===== src/rtl/lz_pkg.sv =====
// Shared types and helpers for the leading-zero normaliser datapath.
package lz_pkg;

  localparam int unsigned LzW    = 8;
  localparam int unsigned LzTagW = 4;

  // Width of a shift count able to address every bit position of a w-bit word.
  function automatic int unsigned shift_w(input int unsigned w);
    return $clog2(w);
  endfunction

  localparam int unsigned LzShW = shift_w(LzW);

  // Pipeline register layout at the default widths. The normaliser builds the
  // same layout from its own parameters.
  typedef struct packed {
    logic [LzW-1:0]    data;
    logic [LzShW-1:0]  shift;
    logic              zero;
    logic [LzTagW-1:0] tag;
  } stage_t;

endpackage


===== src/rtl/count_lead_zero.sv =====
// Combinational leading-zero counter. An all-zero word reports W_IN-1, not W_IN,
// so the count always fits in $clog2(W_IN) bits.
module count_lead_zero
  import lz_pkg::*;
#(
  parameter int unsigned W_IN = 8,
  parameter int unsigned W_SH = shift_w(W_IN)
) (
  input  logic [W_IN-1:0] i_data,
  output logic [W_SH-1:0] o_count
);

  // Scan upward from the LSB so the highest set bit wins.
  always_comb begin
    o_count = W_SH'(W_IN - 1);
    for (int i = 0; i < W_IN; i++) begin
      if (i_data[i]) begin
        o_count = W_SH'(W_IN - 1 - i);
      end
    end
  end

endmodule


===== src/rtl/lz_normalizer.sv =====
// Two-stage normaliser: S1 captures the word with its leading-zero count, S2
// applies the shift and drives the outputs. Valid/ready on both sides, no skid.
module lz_normalizer
  import lz_pkg::*;
#(
  parameter int unsigned W     = LzW,
  parameter int unsigned TAG_W = LzTagW,
  parameter int unsigned W_SH  = shift_w(W)
) (
  input  logic             clk,
  input  logic             rst_n,
  input  logic             in_valid,
  output logic             in_ready,
  input  logic [W-1:0]     in_data,
  input  logic [TAG_W-1:0] in_tag,
  output logic             out_valid,
  input  logic             out_ready,
  output logic [W-1:0]     out_data,
  output logic [W_SH-1:0]  out_shift,
  output logic             out_zero,
  output logic [TAG_W-1:0] out_tag
);

  typedef struct packed {
    logic [W-1:0]     data;
    logic [W_SH-1:0]  shift;
    logic             zero;
    logic [TAG_W-1:0] tag;
  } pipe_t;

  logic            r_s1_valid;
  logic            r_s2_valid;
  pipe_t           r_s1;
  pipe_t           r_s2;
  logic [W_SH-1:0] w_lzc;
  logic            w_s1_adv;
  logic            w_s2_adv;
  pipe_t           w_s2_next;

  count_lead_zero #(
    .W_IN (W),
    .W_SH (W_SH)
  ) u_clz (
    .i_data  (in_data),
    .o_count (w_lzc)
  );

  // A stage may load when it is empty or its contents leave this cycle.
  always_comb begin
    w_s2_adv = !r_s2_valid || out_ready;
    w_s1_adv = !r_s1_valid || w_s2_adv;
    in_ready = w_s1_adv;
  end

  // Shift stage; a zero word's W-1 count is discarded so it reports shift 0.
  always_comb begin
    w_s2_next      = r_s1;
    w_s2_next.data = r_s1.data << r_s1.shift;
    if (r_s1.zero) begin
      w_s2_next.data  = '0;
      w_s2_next.shift = '0;
    end
  end

  // Pipeline registers; bubbles may be overwritten, data only loads when valid.
  always_ff @(posedge clk) begin
    if (!rst_n) begin
      r_s1_valid <= 1'b0;
      r_s2_valid <= 1'b0;
      r_s1       <= '0;
      r_s2       <= '0;
    end else begin
      if (w_s1_adv) begin
        r_s1_valid <= in_valid;
        if (in_valid) begin
          r_s1.data  <= in_data;
          r_s1.shift <= w_lzc;
          r_s1.zero  <= ~|in_data;
          r_s1.tag   <= in_tag;
        end
      end
      if (w_s2_adv) begin
        r_s2_valid <= r_s1_valid;
        if (r_s1_valid) begin
          r_s2 <= w_s2_next;
        end
      end
    end
  end

  // S2 registers drive the outputs directly.
  always_comb begin
    out_valid = r_s2_valid;
    out_data  = r_s2.data;
    out_shift = r_s2.shift;
    out_zero  = r_s2.zero;
    out_tag   = r_s2.tag;
  end

endmodule


===== config.mk =====
export PLATFORM = asap7
export DESIGN_NAME = lz_normalizer
export DESIGN_NICKNAME = d
export VERILOG_FILES = /design/src/rtl/lz_pkg.sv /design/src/rtl/count_lead_zero.sv /design/src/rtl/lz_normalizer.sv
export SDC_FILE = /design/constraint.sdc
export NUM_CORES = 1
export LEC_CHECK = 0
export ABC_AREA = 1
export BUFFER_PORTS_ARGS = -buffer_cell BUFx4_ASAP7_75t_R
export CORE_ASPECT_RATIO = 2
export CORE_MARGIN = 1
export CORE_UTILIZATION = 35
export CORNER = TC
export CTS_CLUSTER_DIAMETER = 15
export DETAILED_ROUTE_END_ITERATION = 6
export SYNTH_ARGS = -nofsm -noshare
export SYNTH_HDL_FRONTEND = slang
export SYNTH_SLANG_ARGS = --single-unit

===== constraint.sdc =====
# times in ps, capacitances in fF
create_clock -name clk -period 210 [get_ports clk]
set_input_delay 31.5 -clock clk [delete_from_list [all_inputs] [get_ports clk]]
set_output_delay 31.5 -clock clk [all_outputs]
set_load 2 [all_outputs]

==> results of run 1 <==
==> registers in the layout, summed over array words and instances, names as in the netlist <==
register / count
out_shift: 3
out_zero: 1
out_data: 8
r_s1_valid: 1
r_s1: 16
out_valid: 1
out_tag: 4
==> timing repair <==
action                     4_1_cts  5_1_grt
gates resized for setup          6       12
hold buffers                     1        0
hold endpoints to repair         1        0
setup buffers                    2        4
pin swaps                        5        4
cloned                           0        3
setup endpoints to repair        2       29
==> power by group through the flow <==
stage | Sequential [mW] | Combinational [mW] | Clock, mW
finish | 0.213 | 0.100 | 0.184
global route | 0.214 | 0.106 | 0.192
CTS | 0.213 | 0.0954 | 0.187
detailed placement | 0.221 | 0.0937 | 0
global placement | 0.221 | 0.0935 | 0
floorplan | 0.220 | 0.0682 | 0
==> layer usage <==
layer  vias to the layer above  share of wire (%)
M1                         772                  -
M5                           0                5.7
M3                          47                 59
M4                          24                4.0
M2                         910                 31
M6                           0                  0
M7                           -                  0
==> cell families after synthesis <==
family | synth area share [%]
AOI/OAI and AO/OA | 33.15
buffers and inverters | 10.54
DFF | 38.14
and+or+nand+nor | 18.17
==> final timing paths <==
path,startpoint,endpoint,slack [ps]
worst max register to register,out_valid,r_s1[3],-3
worst max-delay path,r_s1_valid,in_ready,-4
worst min register to register,r_s1[3],out_tag[3],55
worst min-delay path,in_tag[2],r_s1[2],4
==> worst max-delay path: stages (launching register included) <==
cell	delay, ps
DFFHQNx1	56
INVx2	23
AND2x4	24
INVx2	7
BUFx6f	16
==> through the flow <==
| stage | utilization (%) | hold WS [ps] | instances | TNS, ps |
|---|---|---|---|---|
| after floorplan | - | 36.09 | 208 | 0 |
| after global placement | 44.36 | 55.05 | 330 | 0 |
| after detailed placement | 44.36 | 55.69 | 330 | 0 |
| after CTS | 46.57 | 1.678 | 340 | -24.26 |
| after global routing | 47.91 | 0.4231 | 347 | -151.8 |
| final | 47.91 | 3.577 | 347 | -32.12 |
==> cell usage in the layout, fill, tap and decap left out, types with 3 or more instances in the layout <==
master,n
DFFHQNx1,34
BUFx3,11
AND2x2,5
BUFx4,36
AO21x1,16
BUFx6f,8
AND3x1,3
NOR2x1,9
NAND3x1,3
NAND2x1,22
OAI21x1,12
INVx1,29
OA21x2,16
AOI21x1,33
INVx2,6
==> final cells by class <==
cell class	count	share of cell area (%)
Clock buffer	7	3.346
Clock inverter	1	0.2965
Inverter	36	4.913
Multi-Input combinational cell	129	39.26
Sequential cell	34	28.80
Tap cell	88	7.454
Timing Repair Buffer	52	15.93
==> metrics.md, run 1 <==
| Metric | Value |
|---|---|
| Design Power | `0.4974 mW` |
| Min-delay worst type | `in2reg` |
| Ranking of synthesized cells by area | `DFFHQNx1, AOI21x1, NAND2x1` |
| M4 Track Usage GR | `1.605%` |
| Initial core utilization | `around 36%` |
| Yosys synthesis warning count | `1` |
| Post-synth ARST share | `0%` |
| Final setup vio count | `14` |
| Type of the worst setup path | `reg2out` |
| Bufs on Longest Clock Path | `2` |
| ANT cells | `0` |
| CP startpoint kind | `flip-flop` |
| Row count | `44` |
| GRT busiest layer | `M3` |
| DRT Pass-1 Iters | `2` |
| Sink Count | `34` |
| Setup WS pre-CTS | `0.4101 ps` |
| Path depth of the worst reg2reg path | `6` |
| Clock-pin slew on the worst setup and hold paths | `around 23 ps` |
| # DRC | `0` |
| Final period util | `101.8%` |
| IO Count | `34` |
| Failing checks | `setup timing` |
| Register area | `9.914 um^2` |
| Max FO, Critical Path | `6` |
| P_int | `roughly 0.37 mW` |
| Maximum vdd drop | `approximately 4.3 mV` |
| Slew Viols, Final | `0` |
| Primary FF master, synth | `DFFHQNx1` |
| Status | `finished, violations left` |
| Final instance area | `roughly 34 um^2` |
| Gr usage total | `between 5 and 6%` |
| Die height | `around 14 um` |
| Routed M2 length | `approximately 150 um` |
| Min cycle time layout | `roughly 210 ps` |
| Syn Inst Count | `between 200 and 250` |
| Vias in the first global route | `between 1500 and 2000` |
| Mapped Area | `between 20 and 30 um^2` |
| Core box area | `71.85 um^2` |
| Fmax | `approximately 4700 MHz` |
| Hold Fails Final Rpt | `0` |
| Number of fill cells in the layout | `410` |
| Max-Cap Viols | `0` |
| First-pass GRT wire length | `768 um` |
| M3 wire length | `around 280 um` |
| Sw power | `0.1307 mW` |
| Distinct cells, synth | `22` |
| GP Congestion | `about 0.49` |
| Layout cell share with drive strength beyond 1 | `a little over a third` |
| Layout net count | `approximately 270` |
| Final setup margin | `-3.878 ps` |
| Power Dens Cells | `between 10000 and 15000 mW/mm^2` |
| Switching part of the total | `between 20% and 30%` |
| Top-area cell type share of the netlist area | `a little under two fifths` |
| Seq pwr share | `a little over two fifths` |
| GRT overflow | `0` |
| WL/cell | `between 1 and 1.5 um` |
| CTS buffer count | `5` |
| Clock power share | `37.0%` |
| Initial drt markers | `15` |
| Via count | `about 1800` |
| Crit. End Element | `primary output` |
| Die area | `approximately 110 um^2` |
| Combinational share of power | `20.2%` |
| Yosys reg bits | `34` |
| Root buf cell | `BUFx4` |
| Placed cell areas | `between 30 and 40 um^2` |
| Routed Antenna Nets | `0` |
| # H-tree levels | `2` |
| Yosys top cell by area | `DFFHQNx1` |
| Leak | `approximately 31 nW` |
| Slew @ Worst Pin | `116.4 ps` |
| Post-Synthesis Net Count | `about 220` |
| WP data arrival | `around 180 ps` |
| Horiz. Die Dim | `just over 8 um` |
| Sequential area share after synthesis | `a little under two fifths` |
| Count leader, synth | `DFFHQNx1` |
| Pin count of the biggest net entering global routing | `26` |
| M4 wire len | `roughly 19 um` |
| Hold Path Depth | `2` |
| Worst skew pair latency | `roughly 56 ps` |
| Hpwl dp | `373.6 um` |
| Detailed-route vias per instance | `5.052` |
| Area of the multi-input gates | `13.52 um^2` |
| Port bufs | `33` |
| Mapped Avg Cell Area | `0.1250 um^2` |
| DRT Wirelength | `475 um` |
| M3 Use GR | `approximately an eighth` |
| Layout Area Growth over Synthesis | `32.42%` |
| Critical Path RT | `179 ps` |
| Setup Skew | `roughly 3.1 ps` |
| Rel. slew slack | `between 60 and 70%` |
| Top cells by count, synth | `DFFHQNx1, AOI21x1, INVx1, NAND2x1` |
| M2 Use GR | `8.355%` |
| RSZ-0062 raised after global routing | `true` |
| CTS tree | `built` |
No activity file was read; power rests on OpenSTA's default activity.
==> inputs of run 2 (changes only) <==
CELL_PAD_IN_SITES_DETAIL_PLACEMENT = 1   (was not set)
CELL_PAD_IN_SITES_GLOBAL_PLACEMENT = 2   (was not set)
CORE_UTILIZATION = 32   (was 35)
PLACE_DENSITY_LB_ADDON = 0.1   (was not set)
==> metrics.md, run 2 (synthesis results as in run 1) <==
| Metric | Value |
|---|---|
| Status | `finished, violations left` |
| Failing checks | `setup timing` |
| Fmax | `4462 MHz (-4.6%)` |
| Initial drt markers | `30 (+15)` |
| Worst skew pair latency | `55 ps (about the same)` |
| Path depth of the worst reg2reg path | `7 (+1)` |
| Layout cell share with drive strength beyond 1 | `34.88% (-0.25 points)` |
| Detailed-route vias per instance | `5.057 (+0.10%)` |
| Hold Path End | `r_s1[8]` |
| CTS buffer count | `5 (unchanged)` |
| Slew Viols, Final | `0 (unchanged)` |
| Sink Count | `34 (unchanged)` |
| Rel. slew slack | `74.46% (+11 points)` |
| Clock-pin slew on the worst setup and hold paths | `21 ps (-2 ps)` |
| Root buf cell | `BUFx4` |
| Bufs on Longest Clock Path | `2 (unchanged)` |
| Min-delay worst type | `in2reg` |
| Hold Path Depth | `3 (+1)` |
| Flop-to-flop setup slack | `-14 ps (-11 ps)` |
| Commonest non-fill, non-tap cell in the layout | `BUFx4` |
| Leak | `29.99 nW (-2.2%)` |
| Design Power | `0.4463 mW (-10%)` |
| Min cycle time layout | `224.1 ps (+10.24 ps)` |
| Post-CTS Hold Buffers | `0 (-1)` |
| ANT cells | `0 (unchanged)` |
| GRT overflow | `0 (unchanged)` |
| Power Dens Cells | `13170 mW/mm^2 (-8.9%)` |
| Port bufs | `33 (unchanged)` |
| Maximum vdd drop | `2.734 mV (-36%)` |
| # H-tree levels | `2 (unchanged)` |
| Layout Area Growth over Synthesis | `30.40%` |
| Final setup margin | `-14.12 ps (-10.24 ps)` |
| IO Count | `34 (unchanged)` |
| Hpwl dp | `422.5 um (+13%)` |
| Die height | `14.75 um (+3.9%)` |
| Type of the worst setup path | `reg2reg` |
| Number of fill cells in the layout | `534 (+30%)` |
| DRT Pass-1 Iters | `2 (unchanged)` |
| RSZ-0062 raised after global routing | `true` |
| Critical Path RT | `253 ps (+75 ps)` |
| FF-to-FF End | `r_s1[12]` |
| Slew @ Worst Pin | `81.74 ps (-34.64 ps)` |
| Max FO, Critical Path | `16 (+10)` |
| WL/cell | `1.494 um (+9.2%)` |
| Core box area | `78.47 um^2 (+9.2%)` |
| Crit. End Element | `flip-flop` |
| Setup WS pre-CTS | `-0.4265 ps (-0.8366 ps)` |
| Initial core utilization | `33.13% (-3.1 points)` |
| # DRC | `0 (unchanged)` |
| Post-Place Cells | `338 (+2.4%)` |
| CP startpoint kind | `flip-flop` |
| Final setup vio count | `17 (+3)` |
| Via count | `1770 (+0.97%)` |
| Layout net count | `273 (-0.36%)` |
| RR Startpoint | `out_valid` |
| WP data arrival | `267 ps (+85 ps)` |
| Setup Skew | `2.376 ps (-0.7035 ps)` |
| Max-Cap Viols | `0 (unchanged)` |
| Gr usage total | `5.739% (+0.32 points)` |
| Vias in the first global route | `1840 (+2.1%)` |
| Worst hold start | `in_data[0]` |
| Routed Antenna Nets | `0 (unchanged)` |
| First-pass GRT wire length | `856 um (+11%)` |
| DRT Wirelength | `523 um (+10%)` |
| Pin count of the biggest net entering global routing | `27 (+3.8%)` |
| GP Congestion | `0.5131 (+3.8%)` |
| Final period util | `106.7% (+4.9 points)` |
| Row count | `46 (+4.5%)` |
| Non-filler instance count after layout | `350 (+0.86%)` |
| CTS tree | `built` |
| Most flops, register | `r_s1` |
| Horiz. Die Dim | `8.373 um (+3.4%)` |
| Die area | `123.5 um^2 (+7.5%)` |
| Most frequent cells in the layout | `BUFx4, DFFHQNx1, AOI21x1` |
| Max reg flops | `16 (unchanged)` |
| Hold Fails Final Rpt | `0 (unchanged)` |
-- run 2: per-stage QoR --
step / setup TNS (ps) / instance area [um^2] / hold WS [ps] / utilization (%)
global placement: 0 / 32.51 / 55.60 / 41.43
floorplan: 0 / 26.00 / 36.09 / -
finish: -149.5 / 33.90 / 3.484 / 43.20
CTS: -135.0 / 33.58 / 1.872 / 42.79
global route: -248.3 / 33.90 / 1.794 / 43.20
detailed placement: -0.4265 / 32.51 / 56.74 / 41.43
-- run 2: worst max-delay path, cell delays in order, from the launching register on --
cell and delay (ps):
DFFHQNx1 58, BUFx3 24, NOR2x2 11, BUFx3 21
AO21x2 29, BUFx6f 26, AO21x1 27, AOI21x1 13
-- run 2: repair_timing --
action | in CTS | in global routing
setup buffers | 2 | 2
pin swaps | 4 | 3
gates cloned | 0 | 1
resized for setup | 4 | 3
endpoints found under the setup margin | 1 | 20
endpoints found under the hold margin | 0 | 0
-- run 2: metal layers --
| metal | GRT usage [%] | vias up | share of wire (%) | wire, um |
|---|---|---|---|---|
| M1 | - | 768 | - | - |
| M3 | 12.94 | 44 | 57 | 296 |
| M2 | 9.966 | 934 | 33 | 175 |
| M4 | 2.065 | 24 | 5.0 | 26 |
| M5 | 2.730 | 0 | 4.6 | 24 |
| M6 | 0 | 0 | 0 | 0 |
| M7 | 0 | - | 0 | 0 |
-- run 2: layout make-up --
class | count | area, um^2 | share of cell area, %
Sequential cell | 34 | 9.914 | 29.25
Tap cell | 92 | 2.683 | 7.914
Inverter | 36 | 1.677 | 4.946
Timing Repair Buffer | 52 | 5.365 | 15.83
Clock buffer | 8 | 0.8602 | 2.538
Multi-Input combinational cell | 128 | 13.40 | 39.53
-- run 2: worst max-delay path by stage --
stage | from | endpoint | depth (start not counted)
after floorplan | out_valid | r_s1[12] | 5
after global placement | out_valid | r_s1[12] | 6
after detailed placement | out_valid | r_s1[11] | 6
after CTS | out_valid | in_ready | 5
after global routing | out_valid | in_ready | 5
final | out_valid | r_s1[12] | 7
-- run 2: power breakdown --
group / switching [mW] / internal [mW] / total, mW
combinational: 0.0507 / 0.0467 / 0.0974
sequential: 0.00834 / 0.205 / 0.213
clock: 0.0667 / 0.0690 / 0.136
total: 0.126 / 0.321 / 0.446
